Note: the PDK is modified. The flow below ran on IHP SG13G2 with a modified .lib file, in which the cells' delays, pin capacitances and power were randomly rescaled. The results are therefore not those of the original IHP SG13G2. The other PDK files (.lef, .gds, wire RC) are unchanged.

[config.mk]
export PLATFORM = ihp-sg13g2
export DESIGN_NAME = imem_load_controller
export DESIGN_NICKNAME = d
export VERILOG_FILES = /design/src/rtl/imem_load_controller.sv
export SDC_FILE = /design/constraint.sdc
export NUM_CORES = 1
export LEC_CHECK = 0
export ABC_AREA = 1
export BUFFER_PORTS_ARGS = -buffer_cell sg13g2_buf_2
export CAP_MARGIN = 20
export CORE_MARGIN = 20
export CORE_UTILIZATION = 40
export DETAILED_ROUTE_END_ITERATION = 10
export GPL_ROUTABILITY_DRIVEN = 0
export HOLD_SLACK_MARGIN = 0.05
export LIB_FILES = /design/modified/sg13g2_stdcell_typ_1p20V_25C.lib
export MAX_ROUTING_LAYER = Metal4
export PLACE_DENSITY_LB_ADDON = 0.1
export SETUP_SLACK_MARGIN = 0.1
export SYNTH_ARGS = -nofsm -noshare
export SYNTH_HDL_FRONTEND = slang
export SYNTH_SLANG_ARGS = --single-unit
[constraint.sdc]
create_clock -name clk -period 2.3 [get_ports clk]
set_input_delay 0.115 -clock clk [delete_from_list [all_inputs] [get_ports clk]]
set_output_delay 0.115 -clock clk [all_outputs]
set_load 0.02 [all_outputs]
[src/rtl/imem_load_controller.sv]
// ----------------------------------------------------------------------------
// imem_load_controller
//
// Boot-time sequencer that owns the instruction memory port. After reset it
// takes a byte stream from the UART receiver: a 4-byte little-endian word
// count followed by that many little-endian 32-bit words. The words are
// written to instruction memory from byte address 0 upward. When the load
// completes, the memory read address is handed to the fetch-stage PC and
// cpu_run releases the pipeline.
//
// Optional build macro: IMEM_LOAD_CHECKSUM_EN
//   When defined, one trailing byte follows the data and must equal the XOR
//   of every length and data byte. A match lets the CPU run; a mismatch
//   latches load_error. Without the macro, no trailing byte is consumed.
//
// Parameters
//   MEM_WORDS    instruction memory depth in 32-bit words (larger loads rejected)
//   ADDR_W       width of the byte address driven to instruction memory
//
// Ports
//   clk          clock
//   rst          synchronous, active-high reset
//   rx_data      byte from the UART receiver
//   rx_valid     rx_data valid
//   rx_ready     controller can accept a byte
//   fetch_addr   PC from the fetch stage
//   imem_addr    byte address to instruction memory
//   imem_we      instruction memory write enable (one-cycle pulse per word)
//   imem_wdata   instruction memory write data
//   cpu_run      pipeline may fetch/execute
//   load_error   load rejected; sticky until reset
//   words_loaded count of words written so far
//
// state  | meaning
// -------+---------------------------------------------------------------
// LEN    | collecting the 4 length bytes
// DATA   | collecting data words, writing each one the cycle after its 4th byte
// CHK    | waiting for the checksum byte (checksum build only)
// RUN    | load complete; fetch owns imem_addr, cpu_run high (terminal)
// ERROR  | load rejected; load_error high, nothing accepted (terminal)
// ----------------------------------------------------------------------------
module imem_load_controller #(
   parameter int MEM_WORDS = 1024,
   parameter int ADDR_W    = 32
) (
   input  logic              clk,
   input  logic              rst,
   input  logic [7:0]        rx_data,
   input  logic              rx_valid,
   output logic              rx_ready,
   input  logic [ADDR_W-1:0] fetch_addr,
   output logic [ADDR_W-1:0] imem_addr,
   output logic              imem_we,
   output logic [31:0]       imem_wdata,
   output logic              cpu_run,
   output logic              load_error,
   output logic [ADDR_W-1:0] words_loaded
);

`ifdef IMEM_LOAD_CHECKSUM_EN
   typedef enum logic [2:0] {
      S_LEN   = 3'd0,
      S_DATA  = 3'd1,
      S_CHK   = 3'd2,
      S_RUN   = 3'd3,
      S_ERROR = 3'd4
   } state_t;
   localparam state_t S_FINAL = S_CHK;
`else
   typedef enum logic [2:0] {
      S_LEN   = 3'd0,
      S_DATA  = 3'd1,
      S_RUN   = 3'd3,
      S_ERROR = 3'd4
   } state_t;
   localparam state_t S_FINAL = S_RUN;
`endif

   state_t            state;
   state_t            state_nxt;

   logic [1:0]        byte_cnt;
   logic [23:0]       shreg;
   logic [31:0]       len_q;
   logic              last_q;
   logic [ADDR_W-1:0] wr_addr;
`ifdef IMEM_LOAD_CHECKSUM_EN
   logic [7:0]        csum_q;
`endif

   logic              accept;
   logic [31:0]       assembled;
   logic              len_done;
   logic              word_done;
   logic              last_word;
   logic              rdy_nxt;

   assign accept    = rx_valid && rx_ready;
   // Bytes arrive LSB first, so the newest byte lands on top of the three
   // already shifted in.
   assign assembled = {rx_data, shreg};
   assign len_done  = (state == S_LEN)  && accept && (byte_cnt == 2'd3);
   assign word_done = (state == S_DATA) && accept && (byte_cnt == 2'd3);
   assign last_word = word_done && ((32'(words_loaded) + 32'd1) == len_q);

   // Fetch owns the read address only once the load is finished.
   assign imem_addr = (state == S_RUN) ? fetch_addr : wr_addr;

   always_ff @(posedge clk) begin
      if (rst) begin
         state <= S_LEN;
      end else begin
         state <= state_nxt;
      end
   end

   always_comb begin
      state_nxt = state;
      rdy_nxt   = 1'b0;
      case (state)
         S_LEN: begin
            if (len_done) begin
               if (assembled == 32'd0) begin
                  state_nxt = S_FINAL;
               end else if (assembled > 32'(MEM_WORDS)) begin
                  state_nxt = S_ERROR;
               end else begin
                  state_nxt = S_DATA;
               end
            end
         end
         S_DATA: begin
            // Leave only after the last word's write cycle so the write
            // address is still on imem_addr while imem_we is high.
            if (imem_we && last_q) begin
               state_nxt = S_FINAL;
            end
         end
`ifdef IMEM_LOAD_CHECKSUM_EN
         S_CHK: begin
            if (accept) begin
               state_nxt = (rx_data == csum_q) ? S_RUN : S_ERROR;
            end
         end
`endif
         S_RUN:   state_nxt = S_RUN;
         S_ERROR: state_nxt = S_ERROR;
         default: state_nxt = S_LEN;
      endcase

`ifdef IMEM_LOAD_CHECKSUM_EN
      rdy_nxt = (state_nxt == S_LEN) || (state_nxt == S_DATA) || (state_nxt == S_CHK);
`else
      rdy_nxt = (state_nxt == S_LEN) || (state_nxt == S_DATA);
`endif
      // Stop taking bytes during the final write cycle: anything after the
      // last data byte belongs to the checksum (or is not consumed at all).
      if (last_word) begin
         rdy_nxt = 1'b0;
      end
   end

   always_ff @(posedge clk) begin
      if (rst) begin
         byte_cnt     <= 2'd0;
         shreg        <= 24'd0;
         len_q        <= 32'd0;
         last_q       <= 1'b0;
         wr_addr      <= '0;
         words_loaded <= '0;
         imem_we      <= 1'b0;
         imem_wdata   <= 32'd0;
         rx_ready     <= 1'b0;
         cpu_run      <= 1'b0;
         load_error   <= 1'b0;
`ifdef IMEM_LOAD_CHECKSUM_EN
         csum_q       <= 8'd0;
`endif
      end else begin
         imem_we    <= 1'b0;
         last_q     <= last_word;
         rx_ready   <= rdy_nxt;
         cpu_run    <= (state_nxt == S_RUN);
         load_error <= (state_nxt == S_ERROR);

         if (accept) begin
            byte_cnt <= byte_cnt + 2'd1;
            shreg    <= assembled[31:8];
         end

`ifdef IMEM_LOAD_CHECKSUM_EN
         if (accept && ((state == S_LEN) || (state == S_DATA))) begin
            csum_q <= csum_q ^ rx_data;
         end
`endif

         if (len_done) begin
            len_q <= assembled;
         end

         if (word_done) begin
            imem_we      <= 1'b1;
            imem_wdata   <= assembled;
            wr_addr      <= words_loaded << 2;
            words_loaded <= words_loaded + ADDR_W'(1);
         end
      end
   end

endmodule

[ihp-sg13g2_excerpts/config.mk]
# Excerpt of ihp-sg13g2/config.mk
# A value set with ?= is a default, which the design's own settings replace.
export DONT_USE_CELLS += \
sg13g2_lgcp_1 \
sg13g2_sighold \
sg13g2_slgcp_1 \
sg13g2_dfrbp_2
export IO_PLACER_V ?= Metal2
export IO_PLACER_H ?= Metal3
export CORE_MARGIN ?= 17.5
export PLACE_DENSITY ?= 0.65
export MIN_ROUTING_LAYER    ?= Metal2
export MAX_ROUTING_LAYER    ?= Metal5
[ihp-sg13g2_excerpts/tech.lef]
# Excerpt of ihp-sg13g2/lef/sg13g2_tech.lef
LAYER Metal1
  TYPE ROUTING ;
  DIRECTION HORIZONTAL ;
  PITCH 0.42 ;
  WIDTH 0.16 ;
END Metal1
LAYER Metal2
  TYPE ROUTING ;
  DIRECTION VERTICAL ;
  PITCH 0.48 ;
  WIDTH 0.20 ;
END Metal2
LAYER Metal3
  TYPE ROUTING ;
  DIRECTION HORIZONTAL ;
  PITCH 0.42 ;
  WIDTH 0.20 ;
END Metal3
LAYER Metal4
  TYPE ROUTING ;
  DIRECTION VERTICAL ;
  PITCH 0.48 ;
  WIDTH 0.20 ;
END Metal4
LAYER Metal5
  TYPE ROUTING ;
  DIRECTION HORIZONTAL ;
  PITCH 0.42 ;
  WIDTH 0.20 ;
END Metal5
# Excerpt of ihp-sg13g2/lef/sg13g2_stdcell.lef
SITE CoreSite
  CLASS CORE ;
  SIZE 0.48 BY 3.78 ;
END CoreSite
[ihp-sg13g2_excerpts/setRC.tcl]
# Excerpt of ihp-sg13g2/setRC.tcl
# Resistance in kohm and capacitance in pF, per um of wire. Final timing uses extracted values instead.
set_layer_rc -layer Metal2 -resistance 2.53519E-03 -capacitance 1.69121E-04
set_layer_rc -layer Metal3 -resistance 1.54329E-03 -capacitance 1.82832E-04
set_layer_rc -layer Metal4 -resistance 6.31424E-04 -capacitance 1.66454E-04
set_layer_rc -layer Metal5 -resistance 6.84051E-04 -capacitance 8.57431E-05
set_wire_rc -signal -resistance 2.07259E-03 -capacitance 1.73072E-04
set_wire_rc -clock -resistance 2.48603E-03 -capacitance 1.44812E-04
[ihp-sg13g2_excerpts/modified/cells.lib]
/* modified .lib: these are not the original PDK's values */
/* An excerpt, not the whole library; the values are the modified ones that the flow read. Cells:
   for some kinds of gate, the type with the most total area after synthesis of run 1. It also
   covers part of the worst setup path after synthesis of run 1. Delay tables are given for some
   arcs of that path, cut to the rows and columns near its slews and loads. The other tables are
   samples, cut to their first index points. Everything else is left out. */
/* /design/modified/sg13g2_stdcell_typ_1p20V_25C.lib (modified) */
library (sg13g2_stdcell_typ_1p20V_25C) {
  delay_model : table_lookup;
  capacitive_load_unit (1,pf);
  leakage_power_unit : "1pW";
  time_unit : "1ns";
  voltage_unit : "1V";
  nom_voltage : 1.2;
  power_lut_template (POWER_7x7ds1) {
    variable_1 : input_transition_time;
    variable_2 : total_output_net_capacitance;
  }
  lu_table_template (TIMING_DELAY_7x7ds1) {
    variable_1 : input_net_transition;
    variable_2 : total_output_net_capacitance;
  }
  power_lut_template (passive_POWER_7x1ds1) {
    variable_1 : input_transition_time;
  }
  cell (sg13g2_a21oi_1) {
    area : 9.072;
    cell_leakage_power : 117.911;
    pin (Y) {
      direction : "output";
      function : "!((A1*A2)+B1)";
      timing () {
        related_pin : "A1";
        timing_sense : negative_unate;
        timing_type : combinational;
        cell_rise (TIMING_DELAY_7x7ds1) {
          index_1 ("0.0186, 0.0966");
          index_2 ("0.001, 0.0234");
          values ( \
            "0.03659, 0.139388", \
            "0.0566653, 0.164706" \
          );
        }
      }
    }
    pin (A1) {
      direction : "input";
      capacitance : 0.00340573;
    }
    pin (A2) {
      direction : "input";
      capacitance : 0.00344592;
    }
    pin (B1) {
      direction : "input";
      capacitance : 0.00325247;
    }
  }
  cell (sg13g2_and2_1) {
    area : 9.072;
    cell_leakage_power : 170.636;
    pin (X) {
      direction : "output";
      function : "(A*B)";
      timing () {
        related_pin : "A";
        timing_sense : positive_unate;
        timing_type : combinational;
        cell_rise (TIMING_DELAY_7x7ds1) {
          index_1 ("0.0186, 0.0966, 0.174");
          index_2 ("0.001, 0.0234, 0.039");
          values ( \
            "0.0510491, 0.104013, 0.137664", \
            "0.0758351, 0.129549, 0.163141", \
            "0.0921005, 0.14645, 0.180217" \
          );
        }
      }
    }
    pin (A) {
      direction : "input";
      capacitance : 0.00264426;
    }
    pin (B) {
      direction : "input";
      capacitance : 0.00263756;
    }
  }
  cell (sg13g2_buf_1) {
    area : 7.2576;
    cell_leakage_power : 208.499;
    pin (X) {
      direction : "output";
      function : "A";
      timing () {
        related_pin : "A";
        timing_sense : positive_unate;
        timing_type : combinational;
        cell_rise (TIMING_DELAY_7x7ds1) {
          index_1 ("0.0186, 0.0966");
          index_2 ("0.001, 0.0234");
          values ( \
            "0.0506949, 0.117621", \
            "0.0846338, 0.152213" \
          );
        }
      }
    }
    pin (A) {
      direction : "input";
      capacitance : 0.00316875;
    }
  }
  cell (sg13g2_dfrbpq_1) {
    area : 48.9888;
    cell_leakage_power : 673.881;
    pin (Q) {
      direction : "output";
      function : "IQ";
      timing () {
        related_pin : "CLK";
        timing_sense : non_unate;
        timing_type : rising_edge;
        cell_rise (TIMING_DELAY_7x7ds1) {
          index_1 ("0.0186, 0.0966, 0.174");
          index_2 ("0.0234, 0.039, 0.0648");
          values ( \
            "0.203832, 0.243682, 0.309803", \
            "0.238926, 0.278883, 0.344674", \
            "0.26243, 0.302377, 0.368158" \
          );
        }
      }
    }
    pin (CLK) {
      direction : "input";
      capacitance : 0.0025758;
      internal_power () {
        rise_power (passive_POWER_7x1ds1) {
          index_1 ("0.0186, 0.0966");
          values ( \
            "0.00850604, 0.00820859" \
          );
        }
      }
    }
    pin (D) {
      direction : "input";
      capacitance : 0.00132025;
    }
    pin (RESET_B) {
      direction : "input";
      capacitance : 0.00473059;
    }
    ff (IQ,IQN) {
      clear : "RESET_B'";
      clocked_on : "CLK";
      next_state : "D";
    }
  }
  cell (sg13g2_inv_1) {
    area : 5.4432;
    cell_leakage_power : 116.556;
    pin (Y) {
      direction : "output";
      function : "!(A)";
      timing () {
        related_pin : "A";
        timing_sense : negative_unate;
        timing_type : combinational;
        cell_rise (TIMING_DELAY_7x7ds1) {
          index_1 ("0.0186, 0.0966");
          index_2 ("0.001, 0.0234, 0.039");
          values ( \
            "0.0242663, 0.100178, 0.151202", \
            "0.0470034, 0.150307, 0.203364" \
          );
        }
      }
    }
    pin (A) {
      direction : "input";
      capacitance : 0.00272408;
    }
  }
  cell (sg13g2_mux2_1) {
    area : 18.144;
    cell_leakage_power : 344.875;
    pin (X) {
      direction : "output";
      function : "(!S*A0)+(S*A1)";
      timing () {
        related_pin : "A0";
        timing_sense : positive_unate;
        timing_type : combinational;
        cell_rise (TIMING_DELAY_7x7ds1) {
          index_1 ("0.0186, 0.0966");
          index_2 ("0.001, 0.0234, 0.039");
          values ( \
            "0.0793178, 0.150218, 0.194784", \
            "0.114972, 0.186207, 0.23087" \
          );
        }
      }
    }
    pin (A0) {
      direction : "input";
      capacitance : 0.00386496;
    }
    pin (A1) {
      direction : "input";
      capacitance : 0.00400961;
    }
    pin (S) {
      direction : "input";
      capacitance : 0.00701993;
    }
  }
  cell (sg13g2_nand2_1) {
    area : 7.2576;
    cell_leakage_power : 168.991;
    pin (Y) {
      direction : "output";
      function : "!(A*B)";
    }
    pin (A) {
      direction : "input";
      capacitance : 0.00378057;
    }
    pin (B) {
      direction : "input";
      capacitance : 0.00390134;
    }
  }
  cell (sg13g2_nand2_2) {
    area : 10.8864;
    pin (Y) {
      direction : "output";
      function : "!(A*B)";
      timing () {
        related_pin : "A";
        timing_sense : negative_unate;
        timing_type : combinational;
        cell_fall (TIMING_DELAY_7x7ds1) {
          index_1 ("0.0966, 0.174, 0.3294");
          index_2 ("0.001, 0.0468, 0.078");
          values ( \
            "0.0608302, 0.212356, 0.296489", \
            "0.0755743, 0.257304, 0.346598", \
            "0.0954194, 0.328021, 0.432406" \
          );
        }
      }
    }
    pin (A) {
      direction : "input";
      capacitance : 0.00732502;
    }
    pin (B) {
      direction : "input";
      capacitance : 0.0074842;
    }
  }
  cell (sg13g2_nor2_1) {
    area : 7.2576;
    cell_leakage_power : 150.092;
    pin (Y) {
      direction : "output";
      function : "!(A+B)";
      internal_power () {
        related_pin : "B";
        rise_power (POWER_7x7ds1) {
          index_1 ("0.0186, 0.0966");
          index_2 ("0.001, 0.0234");
          values ( \
            "0.00242614, 0.00287993", \
            "0.00233554, 0.00260482" \
          );
        }
      }
    }
    pin (A) {
      direction : "input";
      capacitance : 0.00310149;
    }
    pin (B) {
      direction : "input";
      capacitance : 0.00297744;
    }
  }
  cell (sg13g2_nor3_2) {
    area : 16.3296;
    pin (Y) {
      direction : "output";
      function : "!(A+B+C)";
      timing () {
        related_pin : "C";
        timing_sense : negative_unate;
        timing_type : combinational;
        cell_rise (TIMING_DELAY_7x7ds1) {
          index_1 ("0.0186, 0.0966, 0.174");
          index_2 ("0.001, 0.0468");
          values ( \
            "0.0365753, 0.200286", \
            "0.0549266, 0.223443", \
            "0.066195, 0.247624" \
          );
        }
      }
    }
    pin (A) {
      direction : "input";
      capacitance : 0.00587488;
    }
    pin (B) {
      direction : "input";
      capacitance : 0.00586684;
    }
    pin (C) {
      direction : "input";
      capacitance : 0.00568329;
    }
  }
  cell (sg13g2_nor4_2) {
    area : 21.7728;
    pin (Y) {
      direction : "output";
      function : "!(A+B+C+D)";
      timing () {
        related_pin : "D";
        timing_sense : negative_unate;
        timing_type : combinational;
        cell_rise (TIMING_DELAY_7x7ds1) {
          index_1 ("0.0186, 0.0966, 0.174");
          index_2 ("0.001, 0.0468, 0.078");
          values ( \
            "0.0491901, 0.268532, 0.414454", \
            "0.0683644, 0.288769, 0.435255", \
            "0.0824839, 0.31034, 0.456684" \
          );
        }
      }
    }
    pin (A) {
      direction : "input";
      capacitance : 0.00587406;
    }
    pin (B) {
      direction : "input";
      capacitance : 0.0058315;
    }
    pin (C) {
      direction : "input";
      capacitance : 0.0057855;
    }
    pin (D) {
      direction : "input";
      capacitance : 0.00564465;
    }
  }
  cell (sg13g2_o21ai_1) {
    area : 9.072;
    cell_leakage_power : 193.759;
    pin (Y) {
      direction : "output";
      function : "!((A1+A2)*B1)";
      timing () {
        related_pin : "A1";
        timing_sense : negative_unate;
        timing_type : combinational;
        cell_rise (TIMING_DELAY_7x7ds1) {
          index_1 ("0.0186, 0.0966");
          index_2 ("0.001, 0.0234");
          values ( \
            "0.0675099, 0.225863", \
            "0.0963018, 0.258592" \
          );
        }
      }
    }
    pin (A1) {
      direction : "input";
      capacitance : 0.00465274;
    }
    pin (A2) {
      direction : "input";
      capacitance : 0.00461003;
    }
    pin (B1) {
      direction : "input";
      capacitance : 0.00442929;
    }
  }
  cell (sg13g2_or4_1) {
    area : 14.5152;
    cell_leakage_power : 232.084;
    pin (X) {
      direction : "output";
      function : "(A+B+C+D)";
      timing () {
        related_pin : "A";
        timing_sense : positive_unate;
        timing_type : combinational;
        cell_rise (TIMING_DELAY_7x7ds1) {
          index_1 ("0.0186, 0.0966");
          index_2 ("0.001, 0.0234");
          values ( \
            "0.086464, 0.175604", \
            "0.141606, 0.230551" \
          );
        }
      }
    }
    pin (A) {
      direction : "input";
      capacitance : 0.00263961;
    }
    pin (B) {
      direction : "input";
      capacitance : 0.00254709;
    }
    pin (C) {
      direction : "input";
      capacitance : 0.00251368;
    }
    pin (D) {
      direction : "input";
      capacitance : 0.00242994;
    }
  }
  cell (sg13g2_tiehi) {
    area : 7.2576;
    cell_leakage_power : 130.068;
    pin (L_HI) {
      direction : "output";
      function : "1";
    }
  }
  cell (sg13g2_xnor2_1) {
    area : 14.5152;
    cell_leakage_power : 323.313;
    pin (Y) {
      direction : "output";
      function : "!(A^B)";
      internal_power () {
        related_pin : "B";
        rise_power (POWER_7x7ds1) {
          index_1 ("0.0186, 0.0966, 0.174");
          index_2 ("0.001, 0.0234");
          values ( \
            "0.00707965, 0.00705022", \
            "0.00677955, 0.00691986", \
            "0.00678451, 0.00693226" \
          );
        }
      }
    }
    pin (A) {
      direction : "input";
      capacitance : 0.00550935;
    }
    pin (B) {
      direction : "input";
      capacitance : 0.00498654;
    }
  }
  cell (sg13g2_xor2_1) {
    area : 14.5152;
    pin (X) {
      direction : "output";
      function : "(A^B)";
      timing () {
        related_pin : "B";
        timing_sense : non_unate;
        timing_type : combinational;
        cell_fall (TIMING_DELAY_7x7ds1) {
          index_1 ("0.0186, 0.0966");
          index_2 ("0.001, 0.0234");
          values ( \
            "0.0308447, 0.105979", \
            "0.054046, 0.139143" \
          );
        }
      }
    }
    pin (A) {
      direction : "input";
      capacitance : 0.00563036;
    }
    pin (B) {
      direction : "input";
      capacitance : 0.0050329;
    }
  }
}
Results with the modified .lib:
-- The excerpt's cells in the synthesized netlist of run 1
- cells by type (library cell ; number ; area (µm²)):
    dfrbpq_1 ; 158 ; 7740.2
    nor2_1 ; 334 ; 2424.0
    xnor2_1 ; 41 ; 595.1
    mux2_1 ; 30 ; 544.3
    buf_1 ; 55 ; 399.2
    inv_1 ; 69 ; 375.6
    a21oi_1 ; 32 ; 290.3
    nor4_2 ; 10 ; 217.7
    xor2_1 ; 11 ; 159.7
    nand2_1 ; 16 ; 116.1
    nand2_2 ; 8 ; 87.1
    nor3_2 ; 5 ; 81.6
    and2_1 ; 5 ; 45.4
    or4_1 ; 1 ; 14.5
    o21ai_1 ; 1 ; 9.1
    tiehi ; 1 ; 7.3
    types not in the excerpt (11) ; 208 ; 1932.3
    all cells ; 985 ; 15039.6

-- Slew, load and delay along the worst setup path after synthesis of run 1
Ideal clock, no wire load.
- path kind: reg2reg
- launch clock arrival: 0.0000 ns
- arcs (library cell ; arc ; edge in and out ; input slew (ns) ; load capacitance (pF) ; cell delay (ns) ; arrival at the output (ns)):
    dfrbpq_1 ; CLK -> Q ; rise -> rise ; 0.0000 ; 0.0473 ; 0.2566 ; 0.2566
    nand2_2 ; A -> Y ; rise -> fall ; 0.1830 ; 0.0162 ; 0.1380 ; 0.3946
    nor4_2 ; D -> Y ; fall -> rise ; 0.1069 ; 0.0202 ; 0.1632 ; 0.5578
    nand2_2 ; A -> Y ; rise -> fall ; 0.1844 ; 0.0133 ; 0.1267 ; 0.6845
    nor4_2 ; D -> Y ; fall -> rise ; 0.0972 ; 0.0158 ; 0.1398 ; 0.8244
    nand2_2 ; A -> Y ; rise -> fall ; 0.1560 ; 0.0083 ; 0.1001 ; 0.9245
    nor4_2 ; D -> Y ; fall -> rise ; 0.0748 ; 0.0158 ; 0.1342 ; 1.0588
    nand2_2 ; A -> Y ; rise -> fall ; 0.1546 ; 0.0055 ; 0.0888 ; 1.1476
    nor4_2 ; D -> Y ; fall -> rise ; 0.0647 ; 0.0175 ; 0.1396 ; 1.2872
    nand2_2 ; A -> Y ; rise -> fall ; 0.1652 ; 0.0183 ; 0.1411 ; 1.4283
    nor4_2 ; D -> Y ; fall -> rise ; 0.1104 ; 0.0192 ; 0.1590 ; 1.5873
    nand2_2 ; A -> Y ; rise -> fall ; 0.1782 ; 0.0194 ; 0.1495 ; 1.7368
    nor3_1 ; C -> Y ; fall -> rise ; 0.1168 ; 0.0089 ; 0.1250 ; 1.8617
    nor2_1 ; B -> Y ; rise -> fall ; 0.1264 ; 0.0029 ; 0.0433 ; 1.9050
    nor2_1 ; B -> Y ; fall -> rise ; 0.0317 ; 0.0082 ; 0.0650 ; 1.9700
    xor2_1 ; B -> X ; rise -> fall ; 0.0686 ; 0.0062 ; 0.0648 ; 2.0348
    nor3_1 ; A -> Y ; fall -> rise ; 0.0509 ; 0.0038 ; 0.0890 ; 2.1238
    nand2_1 ; A -> Y ; rise -> fall ; 0.0716 ; 0.0055 ; 0.0839 ; 2.2076
    nor3_2 ; C -> Y ; fall -> rise ; 0.0657 ; 0.0013 ; 0.0488 ; 2.2564
- data arrival time: 2.2564 ns
- data required time: 2.1870 ns
- setup slack: -0.0694 ns

Results with the modified .lib:
==> impl_metrics.toml, run 1 <==
[run_status]
run_status = "complete, but fails checks"
failed_checks = "max-fanout violations"

[hold_path]
hp-class = "input port to flop"

[cells_and_area]
fill_cells = 2156
post-route-util_pct = 54.1
drive_gt1_share_pct = 18.0
num-nets-final = 1447
fin_area_mm2 = 0.0198
area_delta_synth_final_pct = 31.5
insertedDiodeCount = 0

[detailed_routing]
drtPass1Iterations = 4
dr_wl_metal3_um = 15100
metal2_length_um = 16700
wirelength_um = 32600
routed_via_density = 5.15
vias = 7234
ant_nets = 0
drt-initial-drc-count = 319
drcViolationCount = 0
wl_metal4_um = 817
wl_per_cell_um = 23.2

[sta]
slew_headroom_pct = 72.6
hold_viol = 0
final.min_clock_period_ns = 2.29
rsz0062_at_grt = "true"
worstMarginPinSlew_ns = 0.688
report.final.slew_viol_count = 0
finalSetupViolCount = 0
fmax_ghz = 0.436
finClkSkew_ns = 0.00605
drv_fanout = 1
period_share_pct = 99.6
fin_tns_setup_ns = 0
finalWorstSetupSlack_ns = 0.00827

[global_route]
grt_pass1_wl_um = 49900
track_usage_pct = 10.9
first_global_vias = 7573
antenna_found_initial = 0
grt_start_max_net_pins = 17
grt_overflow = 0

[placed_design]
hpwl_um = 25600
place_ws_ns = 0.00115
place_area_mm2 = 0.0179
portBuffers = 142

[synth]
synthFlopType = "dfrbpq_1"
yosysUniqueCellTypes = 27
yosysWarnings = 1
ys_top_cells_by_count = "334 x nor2_1, 170 x nor3_1, 158 x dfrbpq_1, 69 x inv_1, 55 x buf_1"
syn_avg_cell_area_um2 = 15.3
synthCells = 985
netlist_top_cells_area = "dfrbpq_1 51%, nor2_1 16%, nor3_1 10%"
yosysTopAreaCellShare_pct = 51.5
synth_top_area_cell = "dfrbpq_1"
yosysMostFrequentCell = "nor2_1"
synth_seq_cells = 158
syn-cell-area_mm2 = 0.0150
synth_seq_area_share_pct = 51.5

[cts]
insertion_delay_ns = 0.44
root_buffer = "buf_8"
cts.sinks = 158
path_clk_slew_ns = 0.03
h-tree-depth = 5
cts_tree = "done"
cts_buffers = 49
clk_path_buf_depth = 3

[power_and_ir_drop]
p_leak_nw = 2410
cellPowerDensity_mw_per_mm2 = 311
total_power_mw = 6.14
ir_drop_v = 0.0135

[critical_path]
cp.arrival_ns = 2.62
crit_fanout = 4
startpoint_type = "flop"
end_kind = "flop"
required_ns = 2.62
worstSetupPathType = "flop to flop"

[floorplanning]
tapCellCount = 0
io_pins = 143
rows = 50
die_h_um = 234
die_x_um = 234
initial_utilization_pct = 41.1
die_area_mm2 = 0.0547
coreArea_mm2 = 0.0366

[flow_run]
maxCapViolCount = 0
-- power by group --
| part | total, mW | internal (mW) | switching (mW) |
|---|---|---|---|
| Combinational | 0.156 | 0.0566 | 0.0994 |
| Sequential | 2.92 | 2.89 | 0.0298 |
| Clock | 3.06 | 2.02 | 1.05 |
| Total | 6.14 | 4.97 | 1.17 |
-- path summary, 6_finish.rpt --
kind | end | from | slack, ns | cells past startpoint
setup / recovery | last_q | words_loaded[1] | 0.008 | 16
hold / removal | byte_cnt[1] | rx_valid | 0.08 | 5
setup reg to reg | last_q | words_loaded[1] | 0.008 | 16
hold reg to reg | byte_cnt[1] | byte_cnt[1] | 0.25 | 2
-- metal layers --
metal	part of all wire [%]	vias up	track usage, %
Metal1	-	3992	-
Metal2	51	3171	19.0
Metal3	46	71	13.1
Metal4	2.5	0	0.0879
Metal5	0	-	-
-- state kept, by name, summed over array words and instances, names as in the netlist --
register	cells
words_loaded	32
last_q	1
imem_we	1
shreg	24
rx_ready	1
imem_wdata	32
len_q	32
wr_addr	30
byte_cnt	2
state	3
-- through the flow --
| stage | instances | hold slack, ns |
|---|---|---|
| floorplan | 1142 | 0.213 |
| global placement | 1332 | 0.239 |
| detailed placement | 1332 | 0.243 |
| CTS | 1395 | 0.0606 |
| global route | 1405 | 0.0934 |
| finish | 1405 | 0.0770 |
-- kinds of logic after synthesis --
logic type / count (synthesis) / share of synthesized area (%)
AOI/OAI and AO/OA: 35 / 2.17
xor gates and xnor gates: 52 / 5.02
buffers and inverters: 124 / 5.15
DFF: 158 / 51.5
muxes: 30 / 3.62
other: 1 / 0.0483
and+or+nand+nor: 585 / 32.5
-- layout make-up --
type | instances | area, um2 | area share (%)
multi-input cells | 702 | 6580 | 33.3
clock buffers | 49 | 1500 | 7.61
inverters | 69 | 385 | 1.95
repair buffers | 266 | 2390 | 12.1
clock inverters | 3 | 16.3 | 0.0826
flip-flops and latches | 158 | 7750 | 39.2
tie cells | 158 | 1150 | 5.80
-- cell usage in the layout, fill, tap and decap left out, types with 18 or more instances in the layout --
master    netlist  final
inv_1          69     67
nor2_1        334    332
buf_1          55     97
dfrbpq_1      158    154
buf_2           0    152
a21oi_1        32     29
mux2_1         30     30
xnor2_1        41     41
nor2b_1        18     18
tiehi           1    158
nor3_1        170    166
buf_8           0     38
-- worst max-delay path, stage by stage, from the launching register on --
cell	delay (ns)
dfrbpq_2	0.17
nand2_2	0.09
nor4_2	0.16
nand2_2	0.12
nor4_2	0.13
nand2_2	0.11
nor4_2	0.12
nand2_2	0.09
nor4_2	0.12
nand2_2	0.11
nor4_2	0.14
nand2_2	0.17
nor4_2	0.20
xnor2_1	0.14
xor2_1	0.10
nand2b_1	0.14
nor3_2	0.08
-- what timing repair did --
| action | CTS | global route |
|---|---|---|
| setup buffers | 1 | 10 |
| hold buffers | 10 | 0 |
| gates resized for setup | 3 | 15 |
| pin swaps | 0 | 5 |
| endpoints found under the setup margin | 2 | 18 |
| hold endpoints to repair | 32 | 0 |
(Power assumes the default switching activity.)
==> run 2: changes to the inputs <==
- clock period: 2.3 -> 2 ns (I/O delays scaled with it)
Results with the modified .lib:
==> run 2 against run 1 <==
Compared with the run above: non-clock buffer count increased by 51; via count increased by 2.1%; die area unchanged; clock power increased by 15%; clock skew increased by 0.00091 ns; cell area increased by 2.8%; flip-flop and latch count unchanged; worst hold slack improved by 0.010 ns; sequential power increased by 15%; combinational power increased by 19%; largest power group unchanged; the run ends with max-fanout violations, negative setup slack unresolved.
==> impl_metrics.toml, run 2 (synthesis gave the netlist of run 1 again) <==
[detailed_routing]
drtPass1Iterations = 4
wl_metal4_um = 490
drt-initial-drc-count = 267
routed_via_density = 5.07
vias = 7383
drcViolationCount = 0
ant_nets = 0
metal2_length_um = 17100
wirelength_um = 32700
dr_wl_metal3_um = 15100
wl_per_cell_um = 22.5

[critical_path]
startpoint_type = "flop"
end_kind = "flop"
required_ns = 2.32
crit_fanout = 4
cp.arrival_ns = 2.53
worstSetupPathType = "flop to flop"

[power_and_ir_drop]
cellPowerDensity_mw_per_mm2 = 348
p_leak_nw = 2360
total_power_mw = 7.06
ir_drop_v = 0.00716

[global_route]
first_global_vias = 7895
antenna_found_initial = 0
grt_pass1_wl_um = 51000
grt_start_max_net_pins = 17
grt_overflow = 0
track_usage_pct = 11.0

[floorplanning]
rows = 50
die_h_um = 234
tapCellCount = 0
coreArea_mm2 = 0.0366
die_x_um = 234
initial_utilization_pct = 41.1
die_area_mm2 = 0.0547
io_pins = 143

[sta]
finClkSkew_ns = 0.00696
drv_fanout = 1
period_share_pct = 110
finalSetupViolCount = 5
report.final.slew_viol_count = 0
finalWorstSetupSlack_ns = -0.208
rsz0062_at_grt = "true"
fmax_ghz = 0.453
worstMarginPinSlew_ns = 0.258
hold_viol = 0
slew_headroom_pct = 89.7
final.min_clock_period_ns = 2.21
fin_tns_setup_ns = -0.701

[cts]
cts.sinks = 158
cts_buffers = 49
root_buffer = "buf_8"
insertion_delay_ns = 0.44
h-tree-depth = 5
cts_tree = "done"
clk_path_buf_depth = 3
path_clk_slew_ns = 0.03

[cells_and_area]
fill_cells = 2099
stdcell_count = 1455
insertedDiodeCount = 0
layout_commonest_cell = "nor2_1"
most-common-layout-cells = "323 x nor2_1, 161 x nor3_1, 158 x tiehi"
area_delta_synth_final_pct = 35.1
top_regs = "imem_wdata: 32 flops, len_q: 32 flops, words_loaded: 32 flops"
regArea_mm2 = 0.00775
drive_gt1_share_pct = 18.8
num-nets-final = 1498
multi_input_area_mm2 = 0.00666
fin_area_mm2 = 0.0203

[placed_design]
place_area_mm2 = 0.0184
hpwl_um = 26000
dp.cells = 1387
portBuffers = 142

[hold_path]
hp-class = "input port to flop"

[flow_run]
maxCapViolCount = 0

[run_status]
failed_checks = "max-fanout violations, negative setup slack"
run_status = "complete, but fails checks"
-- run 2: cell types whose count changed in the layout (fill, tap and decap cells not counted), sizes merged --
cell / delta
buf: +52
dlygate4sd3: -1
inv: -1
-- run 2: repair_timing --
| item | 4_1_cts | 5_1_grt |
|---|---|---|
| pin swaps | 1 | 6 |
| gates cloned | 0 | 0 |
| endpoints found under the hold margin | 33 | 0 |
| resized for setup | 11 | 24 |
| hold buffers | 9 | 0 |
| setup buffers | 2 | 6 |
| endpoints found under the setup margin | 10 | 29 |
-- run 2: per-stage QoR --
step	hold slack [ns]	utilization, %	worst slack (ns)
floorplan	0.198	-	-0.271
CTS	0.0541	55.1	-0.207
detailed placement	0.242	50.4	-0.273
finish	0.0871	55.6	-0.208
global route	0.0969	55.6	-0.438
global placement	0.239	50.4	-0.205
-- run 2: worst max-delay path, cell delays in order, from the launching register on --
cell and delay [ns]:
dfrbpq_2 0.17, nand2_2 0.08, nor4_2 0.14, nand2_2 0.11
nor4_2 0.12, nand2_2 0.11, nor4_2 0.12, nand2_2 0.09
nor4_2 0.11, nand2_2 0.11, nor4_2 0.14, nand2_2 0.19
nor3_2 0.11, buf_1 0.11, nor2_2 0.04, xor2_1 0.09
nor3_1 0.10, nand2_1 0.09, nor3_2 0.06
-- run 2: metal layers --
layer / global-route usage, % / up-vias / part of all wire [%]
Metal3: 13.3 / 77 / 46
Metal4: 0 / 0 / 1.5
Metal2: 19.2 / 3199 / 52
Metal1: - / 4107 / -
Metal5: - / - / 0
-- run 2: layout make-up --
cell class / count / share of cell area (%)
clock buffers: 49 / 7.40
flip-flops and latches: 158 / 38.1
inverters: 69 / 1.90
repair buffers: 317 / 14.1
multi-input cells: 702 / 32.8
clock inverters: 2 / 0.0536
tie cells: 158 / 5.64
-- run 2: final timing paths --
kind | start | slack [ns] | endpoint | depth (start not counted)
hold reg to reg | byte_cnt[1] | 0.25 | byte_cnt[1] | 2
setup / recovery | words_loaded[1] | -0.21 | last_q | 18
setup reg to reg | words_loaded[1] | -0.21 | last_q | 18
hold / removal | rx_valid | 0.09 | byte_cnt[1] | 5
-- run 2: power by group --
group	total [mW]	internal, mW	switching (mW)
Clock	3.51	2.32	1.20
Combinational	0.185	0.0668	0.118
Sequential	3.36	3.33	0.0345
Total	7.06	5.71	1.35
==> run 3: changes to the inputs <==
- CELL_PAD_IN_SITES_DETAIL_PLACEMENT: not set -> 0
- CELL_PAD_IN_SITES_GLOBAL_PLACEMENT: not set -> 1
- clock period: 2 -> 2.22 ns (I/O delays scaled with it)
Results with the modified .lib:
==> run 3 against run 2 <==
Compared with the run above: the run ends with max-fanout violations unresolved; combinational power decreased by 13%; clock skew decreased by 0.0012 ns; worst hold slack improved by 0.013 ns; largest cell class unchanged.
==> impl_metrics.toml, run 3 (synthesis gave the netlist of run 1 again) <==
[cts]
cts.sinks = 158
clk_path_buf_depth = 3
path_clk_slew_ns = 0.03
cts_buffers = 49
insertion_delay_ns = 0.44
root_buffer = "buf_8"
h-tree-depth = 5
cts_tree = "done"

[floorplanning]
io_pins = 143
die_h_um = 234
initial_utilization_pct = 41.1
die_area_mm2 = 0.0547
rows = 50
coreArea_mm2 = 0.0366
die_x_um = 234
tapCellCount = 0

[critical_path]
required_ns = 2.54
crit_slowest_cell = "nand2_2"
cp.arrival_ns = 2.52
cpPeakStageDelay_ns = 0.18
startpoint_type = "flop"
crit_path_cell_trace = "nand2_2 > nor4_2 > nand2_2 > nor4_2 > nand2_2 > nor4_2 > nand2_2 > nor4_2 > nand2_2 > nor4_2 > nand2_2 > nor4_2 > xnor2_1 > xor2_1 > nand2b_1 > nor3_2"
critPathBufInv = 0
crit_fanout = 4
end_kind = "flop"
critical-path-top-delay-family = "simple AND/OR/NAND/NOR gates"
worstSetupPathType = "flop to flop"

[power_and_ir_drop]
cellPowerDensity_mw_per_mm2 = 324
p_leak_nw = 2430
ir_drop_v = 0.00438

[sta]
report.final.slew_viol_count = 0
worstMarginPinSlew_ns = 0.292
fmax_ghz = 0.455
final.min_clock_period_ns = 2.20
slew_headroom_pct = 88.3
finalSetupViolCount = 0
finClkSkew_ns = 0.00572
hold-worst-slack_ns = 0.100
fin_tns_setup_ns = 0
drv_fanout = 1
rsz0062_at_grt = "true"
period_share_pct = 99.0
hold_viol = 0

[cells_and_area]
num-nets-final = 1435
layout_commonest_cell = "nor2_1"
multi_input_area_mm2 = 0.00656
area_delta_synth_final_pct = 30.4
top_regs = "imem_wdata: 32 flops, len_q: 32 flops, words_loaded: 32 flops"
most-common-layout-cells = "333 x nor2_1, 165 x nor3_1, 158 x tiehi"
drive_gt1_share_pct = 17.4
insertedDiodeCount = 0
regArea_mm2 = 0.00775
fill_cells = 2154

[detailed_routing]
drtPass1Iterations = 4
vias = 7050
wl_metal4_um = 504
top_layer_used = "Metal4"
routed_via_density = 5.06
dr_wl_metal3_um = 14800
drt-initial-drc-count = 212
wirelength_um = 31700
metal2_length_um = 16400
drcViolationCount = 0
ant_nets = 0
wl_per_cell_um = 22.7

[flow_run]
maxCapViolCount = 0

[global_route]
grt_pass1_wl_um = 50500
first_global_vias = 7803
antenna_found_initial = 0
grt_overflow = 0
track_usage_pct = 10.9
grt_start_max_net_pins = 17

[hold_path]
hp-class = "input port to flop"

[run_status]
failed_checks = "max-fanout violations"
run_status = "complete, but fails checks"

[placed_design]
hpwl_um = 25300
portBuffers = 142
[run 3: cell types whose count changed in the layout (fill, tap and decap cells not counted), moves of 2 or more]
cell and delta:
a21oi_1 +3, a21oi_2 -3, buf_1 -54, buf_8 -9, inv_1 +2, nor2_1 +10
nor2_2 -10, nor3_1 +4, nor3_2 -4
[run 3: final cells by class]
class                   count  area share (%)
clock inverters             3          0.0832
repair buffers            254            11.5
multi-input cells         702            33.4
clock buffers              49            7.67
tie cells                 158            5.85
flip-flops and latches    158            39.5
inverters                  69            1.94
[run 3: worst paths after layout]
| kind | startpoint | endpoint | slack (ns) | cells past startpoint |
|---|---|---|---|---|
| setup reg to reg | words_loaded[1] | last_q | 0.02 | 16 |
| hold reg to reg | byte_cnt[1] | byte_cnt[1] | 0.26 | 2 |
| setup / recovery | words_loaded[1] | last_q | 0.02 | 16 |
| hold / removal | rx_valid | byte_cnt[1] | 0.10 | 5 |
[run 3: stage by stage]
step / cells / utilization [%] / area (um2) / setup WS [ns] / total power [mW]
floorplan: 1142 / - / 16200 / -0.0741 / 3.13
global placement: 1329 / 48.9 / 17900 / 0.00957 / 3.20
detailed placement: 1329 / 48.9 / 17900 / -0.0172 / 3.20
CTS: 1392 / 53.6 / 19600 / 0.0365 / 6.41
global route: 1393 / 53.7 / 19600 / -0.225 / 6.58
finish: 1393 / 53.7 / 19600 / 0.0233 / 6.36
[run 3: power by group]
| group | switching [mW] | internal, mW |
|---|---|---|
| clock | 1.08 | 2.09 |
| combinational | 0.103 | 0.0575 |
| sequential | 0.0323 | 3.00 |
| total | 1.22 | 5.14 |
[run 3: repair_timing]
action / in CTS / in global routing
hold buffers: 9 / 0
resized for setup: 4 / 7
endpoints found under the hold margin: 30 / 0
endpoints found under the setup margin: 2 / 10
pin swaps: 6 / 3
setup buffers: 2 / 1
[run 3: worst register-to-register path, delay by kind of cell, from the launching register on]
| family | cells | stage delay (ns) |
|---|---|---|
| DFF | 1 | 0.17 |
| xor gates and xnor gates | 2 | 0.21 |
| and+or+nand+nor | 14 | 1.70 |
[run 3: per-layer routing]
metal | vias up | global-route usage (%)
Metal1 | 3978 | -
Metal5 | - | -
Metal4 | 0 | 0
Metal3 | 52 | 13.3
Metal2 | 3020 | 18.8
